==> config.mk <==
export PLATFORM = asap7
export DESIGN_NAME = spi_master_engine
export DESIGN_NICKNAME = d
export VERILOG_FILES = /design/src/rtl/spi_master_engine.sv
export SDC_FILE = /design/constraint.sdc
export NUM_CORES = 1
export LEC_CHECK = 0
export BUFFER_PORTS_ARGS = -buffer_cell BUFx2_ASAP7_75t_R
export CAP_MARGIN = 15
export CORE_ASPECT_RATIO = 1.1
export CORE_MARGIN = 1
export CORE_UTILIZATION = 40
export CORNER = TC
export DETAILED_ROUTE_END_ITERATION = 7
export HOLD_SLACK_MARGIN = 12.0
export PLACE_DENSITY = 0.67
export SETUP_SLACK_MARGIN = 2.0
export SLEW_MARGIN = 30
export SYNTH_ARGS = -nofsm -noshare
export SYNTH_HDL_FRONTEND = slang
export SYNTH_SLANG_ARGS = --single-unit
export TNS_END_PERCENT = 5
==> constraint.sdc <==
# times in ps, capacitances in fF
create_clock -name clk -period 310 [get_ports clk]
set_clock_uncertainty 20 [all_clocks]
set_input_delay 15.5 -clock clk [delete_from_list [all_inputs] [get_ports clk]]
set_output_delay 15.5 -clock clk [all_outputs]
set_load 10 [all_outputs]
==> src/rtl/spi_master_engine.sv <==
`timescale 1ns/1ps
`default_nettype none
// +-------------------------------------------------------------------------+
// | spi_master_engine: byte-wide mode-0 SPI master, one-entry TX buffer     |
// | Revision: 1.0                                                           |
// +-------------------------------------------------------------------------+
module spi_master_engine #(
  parameter int CLK_DIV = 4
) (
  input  logic       clk,
  input  logic       rst,
  input  logic [7:0] toXmit,
  input  logic       strobe,
  input  logic [1:0] ss_sel,
  output logic [7:0] Rcvd,
  output logic       Ready,
  output logic       XmitFull,
  output logic       busy,
  input  logic       miso,
  output logic       mosi,
  output logic       sck,
  output logic [1:0] ss
);

  localparam int CW = $clog2(CLK_DIV + 1);

  generate
    if (CLK_DIV < 1) begin : g_div_check
      $error("spi_master_engine: CLK_DIV must be 1 or more");
    end
  endgenerate

  typedef enum logic [1:0] {IDLE, SETUP, SHIFT, HOLD} state_t;

  state_t        state_q, state_d;
  logic [CW-1:0] cnt_q, cnt_d;
  logic [3:0]    half_q, half_d;
  logic [7:0]    tx_q, tx_d, rx_q, rx_d;
  logic [1:0]    ss_q, ss_d;
  logic          sck_q, sck_d;
  logic [7:0]    buf_byte_q, buf_byte_d;
  logic [1:0]    buf_ss_q, buf_ss_d;
  logic          full_q, full_d;
  logic [7:0]    rcvd_q, rcvd_d;
  logic          ready_q, ready_d;
  logic          last_w;

  assign last_w = (cnt_q == CW'(CLK_DIV - 1));

  always_comb begin
    state_d    = state_q;
    cnt_d      = cnt_q;
    half_d     = half_q;
    tx_d       = tx_q;
    rx_d       = rx_q;
    ss_d       = ss_q;
    sck_d      = sck_q;
    buf_byte_d = buf_byte_q;
    buf_ss_d   = buf_ss_q;
    full_d     = full_q;
    rcvd_d     = rcvd_q;
    ready_d    = 1'b0;

    // A full buffer drops the strobe, so this never collides with the IDLE drain.
    if (strobe && !full_q) begin
      buf_byte_d = toXmit;
      buf_ss_d   = ss_sel;
      full_d     = 1'b1;
    end

    case (state_q)
      IDLE: begin
        cnt_d  = '0;
        half_d = '0;
        sck_d  = 1'b0;
        if (full_q) begin
          tx_d    = buf_byte_q;
          ss_d    = buf_ss_q;
          full_d  = 1'b0;
          state_d = SETUP;
        end
      end
      SETUP: begin
        if (last_w) begin
          cnt_d   = '0;
          state_d = SHIFT;
        end else begin
          cnt_d = cnt_q + CW'(1);
        end
      end
      SHIFT: begin
        if (last_w) begin
          cnt_d  = '0;
          half_d = half_q + 4'd1;
          if (!half_q[0]) begin
            sck_d = 1'b1;
            rx_d  = {rx_q[6:0], miso};
          end else begin
            sck_d = 1'b0;
            tx_d  = {tx_q[6:0], 1'b0};
          end
          if (half_q == 4'd15) begin
            half_d  = '0;
            state_d = HOLD;
          end
        end else begin
          cnt_d = cnt_q + CW'(1);
        end
      end
      HOLD: begin
        if (last_w) begin
          cnt_d   = '0;
          rcvd_d  = rx_q;
          ready_d = 1'b1;
          state_d = IDLE;
        end else begin
          cnt_d = cnt_q + CW'(1);
        end
      end
      default: state_d = IDLE;
    endcase
  end

  always_ff @(posedge clk) begin
    if (rst) begin
      state_q    <= IDLE;
      cnt_q      <= '0;
      half_q     <= '0;
      tx_q       <= '0;
      rx_q       <= '0;
      ss_q       <= 2'b11;
      sck_q      <= 1'b0;
      buf_byte_q <= '0;
      buf_ss_q   <= 2'b11;
      full_q     <= 1'b0;
      rcvd_q     <= '0;
      ready_q    <= 1'b0;
    end else begin
      state_q    <= state_d;
      cnt_q      <= cnt_d;
      half_q     <= half_d;
      tx_q       <= tx_d;
      rx_q       <= rx_d;
      ss_q       <= ss_d;
      sck_q      <= sck_d;
      buf_byte_q <= buf_byte_d;
      buf_ss_q   <= buf_ss_d;
      full_q     <= full_d;
      rcvd_q     <= rcvd_d;
      ready_q    <= ready_d;
    end
  end

  assign Rcvd     = rcvd_q;
  assign Ready    = ready_q;
  assign XmitFull = full_q;
  assign busy     = (state_q != IDLE);
  assign mosi     = tx_q[7];
  assign sck      = sck_q;
  assign ss       = (state_q == IDLE) ? 2'b11 : ss_q;

endmodule
`default_nettype wire
==> results of run 1 <==
==> state kept, by name, indices dropped and copies added, names as in the netlist <==
register,cells
buf_byte_q,8
Rcvd,8
buf_ss_q,2
XmitFull,1
rx_q,8
Ready,1
state_q,2
ss_q,2
half_q,4
cnt_q,3
tx_q,8
==> critical path, stage by stage (launching register included) <==
cell and delay (ps):
DFFHQNx1 80, AND2x2 37, INVx1 25, NAND2x1 16, BUFx2 39
==> power groups by stage <==
stage / combinational, mW / sequential [mW] / clock, mW
floorplan: 0.0311 / 0.197 / 0
global placement: 0.0366 / 0.198 / 0
detailed placement: 0.0368 / 0.198 / 0
CTS: 0.0466 / 0.190 / 0.0811
global route: 0.0503 / 0.190 / 0.0859
finish: 0.0480 / 0.190 / 0.0796
==> final cells by class <==
cell class                 count  area (um2)  area share
clock buffer                   6       0.437      0.0117
clock inverter                 2       0.146     0.00389
inverter                      32        1.43      0.0381
multi-input combinational    126        13.7       0.365
sequential                    47        13.7       0.365
tap                           66        1.92      0.0513
timing repair buffer          83        6.17       0.164
==> logic make-up (layout without fill, tap and decap cells) <==
group	after synthesis	count (layout)
buffers and inverters	46	123
and+or+nand+nor	64	64
AOI/OAI and AO/OA	61	61
xor gates and xnor gates	1	1
DFF	47	47
==> stage by stage <==
stage          total power [mW]  instance area (um2)  cells
2_1_floorplan             0.228                 30.0    219
3_3_place_gp              0.235                 33.5    307
3_5_place_dp              0.235                 33.5    307
4_1_cts                   0.318                 37.1    357
5_1_grt                   0.326                 37.5    362
6_report                  0.317                 37.5    362
==> cells in the mapped netlist (6+ instances only) <==
| library cell | count |
|---|---|
| AND4x1 | 8 |
| AND3x1 | 6 |
| DFFHQNx1 | 47 |
| AO21x2 | 7 |
| OAI22x1 | 9 |
| OR2x2 | 6 |
| INVx1 | 30 |
| OAI21x1 | 8 |
| OA211x2 | 22 |
| BUFx2 | 10 |
| NAND2x1 | 26 |
==> worst max-delay path by stage <==
stage	endpoint	slack, ps	depth (start not counted)
6_report	ss[0]	20	4
3_5_place_dp	tx_q[3]	38	4
3_3_place_gp	tx_q[3]	41	4
2_1_floorplan	rx_q[0]	31	5
5_1_grt	ss[0]	9	4
4_1_cts	ss[0]	19	4
==> repair_timing <==
action                     in CTS  in global routing
setup endpoints to repair       0                  0
hold buffers                   42                  5
hold endpoints to repair       21                  5
==> layer usage <==
layer  GRT usage  wire length [um]
M5        0.0125                 7
M7             0                 0
M4        0.0272                38
M6             0                 0
M2         0.122               215
M3         0.113               243
==> results.yml, run 1 <==
synthesis:
  synth_cells: 219
  synth_flop_cell: "DFFHQNx1"
  yosys.area.top_type_share: 0.457
  synth-simple-area-share: 0.204
  synth_area_per_cell_um2: 0.137
  ys_seq_elements: 47
  synth_nets: 233
  synth_cell_types: 28
  synth_area_leaders: "DFFHQNx1, OA211x2, NAND2x1"
  synth_comb_area_leader: "compound AO/OA/AOI/OAI gates"
  synth_compound_area_frac: 0.246
  synth_top_area_cell: "DFFHQNx1"
  netlist_area_um2: 30.0
  synthArstFlopShare: 0
  synthAdderAreaFrac: 0
  seq_area_frac_synth: 0.457
  yosysWarnings: 1
  synth_xor_area_frac: 0.00534
sta:
  finalSetupTns_ps: 0
  tightest_slew_ps: 124
  report.final.slew_viol_count: 0
  fmax_ghz: 3.45
  finalCritPeriodShare: 0.936
  hold_viol: 0
  period_needed_ps: 290
  rsz0062_at_grt: "no"
  setup_viol: 0
  setup_ws_ps: 20.0
  slew_headroom: 0.613
  holdWs_ps: 14.3
global_route:
  grt_max_degree: 22
  grt_overflow_total: 0
  grt_usage: 0.0565
  grt_pass1_vias: 2020
  grt_pass1_wl_um: 861
run:
  max_cap_viol_count: 0
power:
  irDropWorstVdd_uv: 2720
  power.leakage_nw: 33.4
  combinationalPowerShare: 0.151
  switchingPower_uw: 85.9
  switching_share: 0.271
  p_int_uw: 231
  power.share.clock: 0.251
  power.density_mw_per_mm2: 8460
  p_seq_frac: 0.598
clock_network:
  cts_resized: 0
  cts_tree: "done"
  htreeDepth: 2
  ctsLongestPathBuffers: 2
  clkSinkCount: 47
  cts_buffers: 5
  cts_setup_buffers: 0
  cts_root_buf: "BUFx2"
  clock_latency_ps: 56
  path_clk_slew_ps: 43
setup_path:
  reg2reg_to: "rx_q[0]"
  path_max_fanout: 6
  worstSetupEndpointType: "primary output"
  crit_arrival_ps: 255
  reg2reg_from: "cnt_q[0]"
  reg2reg_depth: 5
  path_class: "reg2out"
  worstPathRequired_ps: 275
  start_kind: "register"
  startpoint: "state_q[0]"
  rrSetupSlack_ps: 27
drt:
  dr.pass1.iters: 2
  dr_total_vias: 2164
  routedWlPerCell_um: 1.40
  drc: 0
  drt_iter0_drc: 32
  drt-total-wl_um: 505
  ant_nets: 0
  vias_per_cell: 5.98
floorplanning:
  row_count: 33
  coreArea_um2: 73.1
  fp.dieW_um: 10.3
  die_area_um2: 114
  initial_core_util: 0.410
  die_y_um: 11.1
  pin_count: 29
worst_hold_path:
  hold_path_class: "in2reg"
  hold_end: "buf_byte_q[7]"
  min_path_cells: 5
  min_from: "toXmit[7]"
finish:
  areaGrowthSynthToFinish_pct: 24.9
  final_common_cell: "BUFx2"
  layout.nets: 309
  post-route-util: 0.513
  fill_cells: 398
  antennaDiodeCount: 0
  drive_above_1_share: 0.463
  layout_common_cells: "BUFx2, DFFHQNx1, INVx1, NAND2x1, OA211x2"
placement:
  dp_slack_ps: 38.5
  hpwl_um: 345
  numPortBuffers: 28
  gp_congestion: 0.503
outcome:
  status: "completed"
Note: power is estimated with default switching activity, not from simulation.
==> inputs of run 2 (changes only) <==
--- a/config.mk
+++ b/config.mk
@@ -9,11 +9,11 @@
 export CAP_MARGIN = 15
 export CORE_ASPECT_RATIO = 1.1
 export CORE_MARGIN = 1
-export CORE_UTILIZATION = 40
+export CORE_UTILIZATION = 55
 export CORNER = TC
 export DETAILED_ROUTE_END_ITERATION = 7
 export HOLD_SLACK_MARGIN = 12.0
-export PLACE_DENSITY = 0.67
+export PLACE_DENSITY = 0.85
 export SETUP_SLACK_MARGIN = 2.0
 export SLEW_MARGIN = 30
 export SYNTH_ARGS = -nofsm -noshare
==> run 2 against run 1 <==
Effect of this change:
- sequential share of layout area is 0.21 points higher
- largest cell class unchanged
- largest power group unchanged
- power is 4.3% higher
- count of clock-buffer cells in the layout stayed put
- global-route usage is 2.1 points higher
- first-iteration DRC count is 140% higher
- sequential power hardly changed
- fmax is 1.3% lower
- clock power is 18% higher
- flip-flop and latch count stayed put
- via count is 0.42% lower
==> results.yml, run 2 (synthesis results as in run 1) <==
outcome:
  status: "completed"
drt:
  drc: 0
  drt-total-wl_um: 502
  drt_iter0_drc: 76
  dr_total_vias: 2155
  ant_nets: 0
  vias_per_cell: 6.14
  routedWlPerCell_um: 1.43
  dr.pass1.iters: 4
setup_path:
  worstPathRequired_ps: 275
  crit_family: "flip-flops"
  max_stage_delay_ps: 82
  path_class: "reg2out"
  crit_arrival_ps: 259
  reg2reg_depth: 5
  path_max_fanout: 7
  worst-path-buf-inv: 2
  start_kind: "register"
  rrSetupSlack_ps: 23
  startpoint: "state_q[0]"
  crit_end: "ss[0]"
  worstSetupEndpointType: "primary output"
  timing.critical_path.depth: 4
  reg2reg_from: "cnt_q[0]"
  reg2reg_to: "rx_q[0]"
  critPathSlowestCell: "DFFHQNx1"
  crit_chain: "AND2x2, INVx1, NAND2x1, BUFx2"
clock_network:
  clkSinkCount: 47
  cts_buffers: 5
  cts_resized: 0
  cts_setup_buffers: 0
  cts_root_buf: "BUFx2"
  clock_latency_ps: 57
  path_clk_slew_ps: 43
  ctsLongestPathBuffers: 2
  htreeDepth: 2
  cts.hold.buffers_added: 47
  cts_tree: "done"
power:
  combinationalPowerShare: 0.143
  switching_share: 0.268
  power.share.clock: 0.283
  irDropWorstVdd_uv: 1990
  p_seq_frac: 0.573
  p_int_uw: 242
  power.leakage_nw: 33.5
  switchingPower_uw: 88.9
  power.density_mw_per_mm2: 8880
global_route:
  grt_pass1_wl_um: 885
  grt_overflow_total: 0
  grt_pass1_vias: 2124
  grt_max_degree: 21
  grt_usage: 0.0771
placement:
  numPortBuffers: 28
  gp_congestion: 0.510
  dp_slack_ps: 37.2
  hpwl_um: 339
floorplanning:
  die_area_um2: 88.2
  die_y_um: 9.75
  initial_core_util: 0.570
  coreArea_um2: 52.7
  fp.dieW_um: 9.04
  row_count: 28
  pin_count: 29
finish:
  layout_common_cells: "BUFx2, DFFHQNx1, INVx1, NAND2x1, OA211x2"
  drive_above_1_share: 0.461
  antennaDiodeCount: 0
  multiInputGateArea_um2: 13.7
  final_common_cell: "BUFx2"
  layout.nets: 308
  regArea_um2: 13.7
  areaGrowthSynthToFinish_pct: 24.2
  fill_cells: 255
sta:
  tightest_slew_ps: 114
  finalSetupTns_ps: 0
  fmax_ghz: 3.40
  finalCritPeriodShare: 0.948
  setup_ws_ps: 16.0
  report.final.slew_viol_count: 0
  setup_viol: 0
  hold_viol: 0
  slew_headroom: 0.645
  period_needed_ps: 294
  rsz0062_at_grt: "no"
worst_hold_path:
  hold_path_class: "in2reg"
run:
  max_cap_viol_count: 0
## run 2: area by class of cell
cell class / instances / area share
inverters: 32 / 0.0383
well taps: 56 / 0.0438
flip-flops and latches: 47 / 0.368
clock inverters: 2 / 0.00469
clock buffers: 6 / 0.0153
multi-input cells: 126 / 0.367
repair buffers: 82 / 0.163
## run 2: metal layers
layer | up-vias | GRT usage | wire [um]
M7 | - | 0 | 0
M6 | 0 | 0 | 0
M5 | 0 | 0.0224 | 12
M4 | 16 | 0.0343 | 46
M3 | 81 | 0.163 | 259
M2 | 1153 | 0.155 | 183
M1 | 905 | - | -
## run 2: power by group through the flow
stage | combinational [mW] | sequential, mW | clock (mW)
5_1_grt | 0.0497 | 0.190 | 0.0981
4_1_cts | 0.0469 | 0.190 | 0.0936
6_report | 0.0475 | 0.190 | 0.0937
3_5_place_dp | 0.0363 | 0.198 | 0
3_3_place_gp | 0.0360 | 0.198 | 0
2_1_floorplan | 0.0311 | 0.197 | 0
## run 2: through the flow
stage                     hold WS (ps)  utilization  std cells  cell area [um2]  power (mW)
after floorplan                   14.6            -        219             30.0       0.228
after global placement            31.1        0.629        296             33.1       0.234
after detailed placement          31.4        0.629        296             33.1       0.234
after CTS                         13.2        0.708        351             37.3       0.330
after global routing              14.2        0.708        351             37.3       0.338
final                             14.7        0.708        351             37.3       0.331
## run 2: worst min path at each step
stage	start	end	slack [ps]	cells past startpoint
floorplan	strobe	XmitFull	15	1
global placement	toXmit[3]	buf_byte_q[3]	31	2
detailed placement	toXmit[5]	buf_byte_q[5]	31	2
CTS	toXmit[1]	buf_byte_q[1]	13	5
global route	miso	rx_q[0]	14	5
finish	miso	rx_q[0]	15	5
## run 2: tightest hold or removal path, delay by kind of cell
kind	cells	cell delay, ps
buf+inv	4	67
compound gates	1	29
==> inputs of run 3 (changes only) <==
--- a/config.mk
+++ b/config.mk
@@ -9,11 +9,12 @@
 export CAP_MARGIN = 15
 export CORE_ASPECT_RATIO = 1.1
 export CORE_MARGIN = 1
-export CORE_UTILIZATION = 55
+export CORE_UTILIZATION = 25
 export CORNER = TC
+export CTS_CLUSTER_DIAMETER = 40
 export DETAILED_ROUTE_END_ITERATION = 7
 export HOLD_SLACK_MARGIN = 12.0
-export PLACE_DENSITY = 0.85
+export PLACE_DENSITY = 0.5
 export SETUP_SLACK_MARGIN = 2.0
 export SLEW_MARGIN = 30
 export SYNTH_ARGS = -nofsm -noshare
==> run 3 against run 2 <==
Effect of this change:
- routed wire length rose by 4.6%
- cell count rose by 5.4%
- fmax rose by 0.76%
- sequential power barely moved
- core utilization fell by 39 points
- flip-flop and latch count did not move
- largest cell class unchanged
- largest power group unchanged
- global-route usage fell by 3.6 points
- combinational power fell by 4%
==> results.yml, run 3 (synthesis results as in run 1) <==
outcome:
  status: "completed"
drt:
  ant_nets: 0
  drc: 0
  routedWlPerCell_um: 1.42
  wl_m2_um: 230
  dr.pass1.iters: 4
  drt-total-wl_um: 525
  drt_iter0_drc: 61
  m3_wirelength_um: 241
  m4WireLength_um: 45
  dr_total_vias: 2093
  vias_per_cell: 5.66
setup_path:
  reg2reg_from: "cnt_q[0]"
  rrSetupSlack_ps: 28
  crit_arrival_ps: 256
  reg2reg_depth: 5
  reg2reg_to: "rx_q[0]"
  path_class: "reg2out"
  path_max_fanout: 7
  worstSetupEndpointType: "primary output"
  start_kind: "register"
  worstPathRequired_ps: 275
clock_network:
  path_clk_slew_ps: 25
  cts_root_buf: "BUFx4"
  ctsLongestPathBuffers: 2
  cts_setup_buffers: 0
  cts.hold.buffers_added: 40
  clock_latency_ps: 57
  htreeDepth: 2
  cts_buffers: 5
  cts_resized: 0
  cts_tree: "done"
  clkSinkCount: 47
worst_hold_path:
  hold_end: "buf_ss_q[0]"
  min_from: "ss_sel[0]"
  hold_path_class: "in2reg"
  min_path_cells: 5
placement:
  hpwl_um: 369
  post_dp_cell_area_um2: 33.9
  numPortBuffers: 28
  gp_congestion: 0.497
power:
  irDropWorstVdd_uv: 1970
  power.leakage_nw: 32.9
  power.density_mw_per_mm2: 8590
sta:
  finalCritPeriodShare: 0.941
  slew_headroom: 0.639
  tightest_slew_ps: 115
  report.final.slew_viol_count: 0
  hold_viol: 0
  fmax_ghz: 3.43
  finalSetupTns_ps: 0
  setup_viol: 0
  period_needed_ps: 292
  rsz0062_at_grt: "no"
global_route:
  grt_pass1_wl_um: 904
  grt_overflow_total: 0
  grt_max_degree: 22
  grt_pass1_vias: 2015
  grt_usage: 0.0411
floorplanning:
  pin_count: 29
  row_count: 42
  die_y_um: 13.5
  coreArea_um2: 118
  initial_core_util: 0.254
  fp.dieW_um: 12.4
  die_area_um2: 168
finish:
  fill_cells: 564
  drive_above_1_share: 0.444
  layout_common_cells: "BUFx2, DFFHQNx1, INVx1, NAND2x1, OA211x2"
  final_common_cell: "BUFx2"
  areaGrowthSynthToFinish_pct: 24.7
  layout.nets: 301
  antennaDiodeCount: 0
  fin_area_um2: 37.4
run:
  max_cap_viol_count: 0
==> run 3: routing by layer <==
metal  track usage  up-vias  part of all wire
M3          0.0773       76              0.46
M5         0.00941        0             0.015
M7               0        -                 0
M2          0.0943     1117              0.44
M6               0        0                 0
M4          0.0206       11             0.086
M1               -      889                 -
==> run 3: worst max-delay path: stages (launching register included) <==
cell	delay, ps
DFFHQNx1	79
AND2x2	39
INVx1	25
NAND2x1	17
BUFx2	39
==> run 3: worst max path at each step <==
stage,start,endpoint,slack [ps],cells past startpoint
floorplan,half_q[0],rx_q[0],31,5
global placement,cnt_q[0],tx_q[4],41,4
detailed placement,cnt_q[0],tx_q[7],37,4
CTS,state_q[0],ss[1],15,4
global route,state_q[0],ss[1],4,4
finish,state_q[0],ss[1],18,4
==> run 3: final cells by class <==
cell class	count	area (um2)	share of cell area
multi-input cells	126	13.7	0.366
inverters	32	1.43	0.0382
repair buffers	75	5.57	0.149
flip-flops and latches	47	13.7	0.366
clock buffers	6	0.583	0.0156
well taps	84	2.45	0.0654
==> run 3: where the power goes <==
| group | leakage, nW | internal (mW) | switching, mW |
|---|---|---|---|
| clock | 0.665 | 0.0327 | 0.0526 |
| combinational | 21.8 | 0.0223 | 0.0233 |
| sequential | 10.4 | 0.186 | 0.00473 |
| total | 32.9 | 0.241 | 0.0806 |
==> run 3: through the flow <==
| step | hold slack [ps] | power (mW) | cells | setup WS [ps] | utilization |
|---|---|---|---|---|---|
| 2_1_floorplan | 14.6 | 0.228 | 219 | 30.5 | - |
| 3_3_place_gp | 31.2 | 0.235 | 324 | 40.8 | 0.287 |
| 3_5_place_dp | 31.3 | 0.235 | 324 | 36.6 | 0.287 |
| 5_1_grt | 12.4 | 0.331 | 370 | 4.41 | 0.317 |
| 4_1_cts | 12.1 | 0.324 | 370 | 14.7 | 0.317 |
| 6_report | 13.3 | 0.321 | 370 | 18.2 | 0.317 |
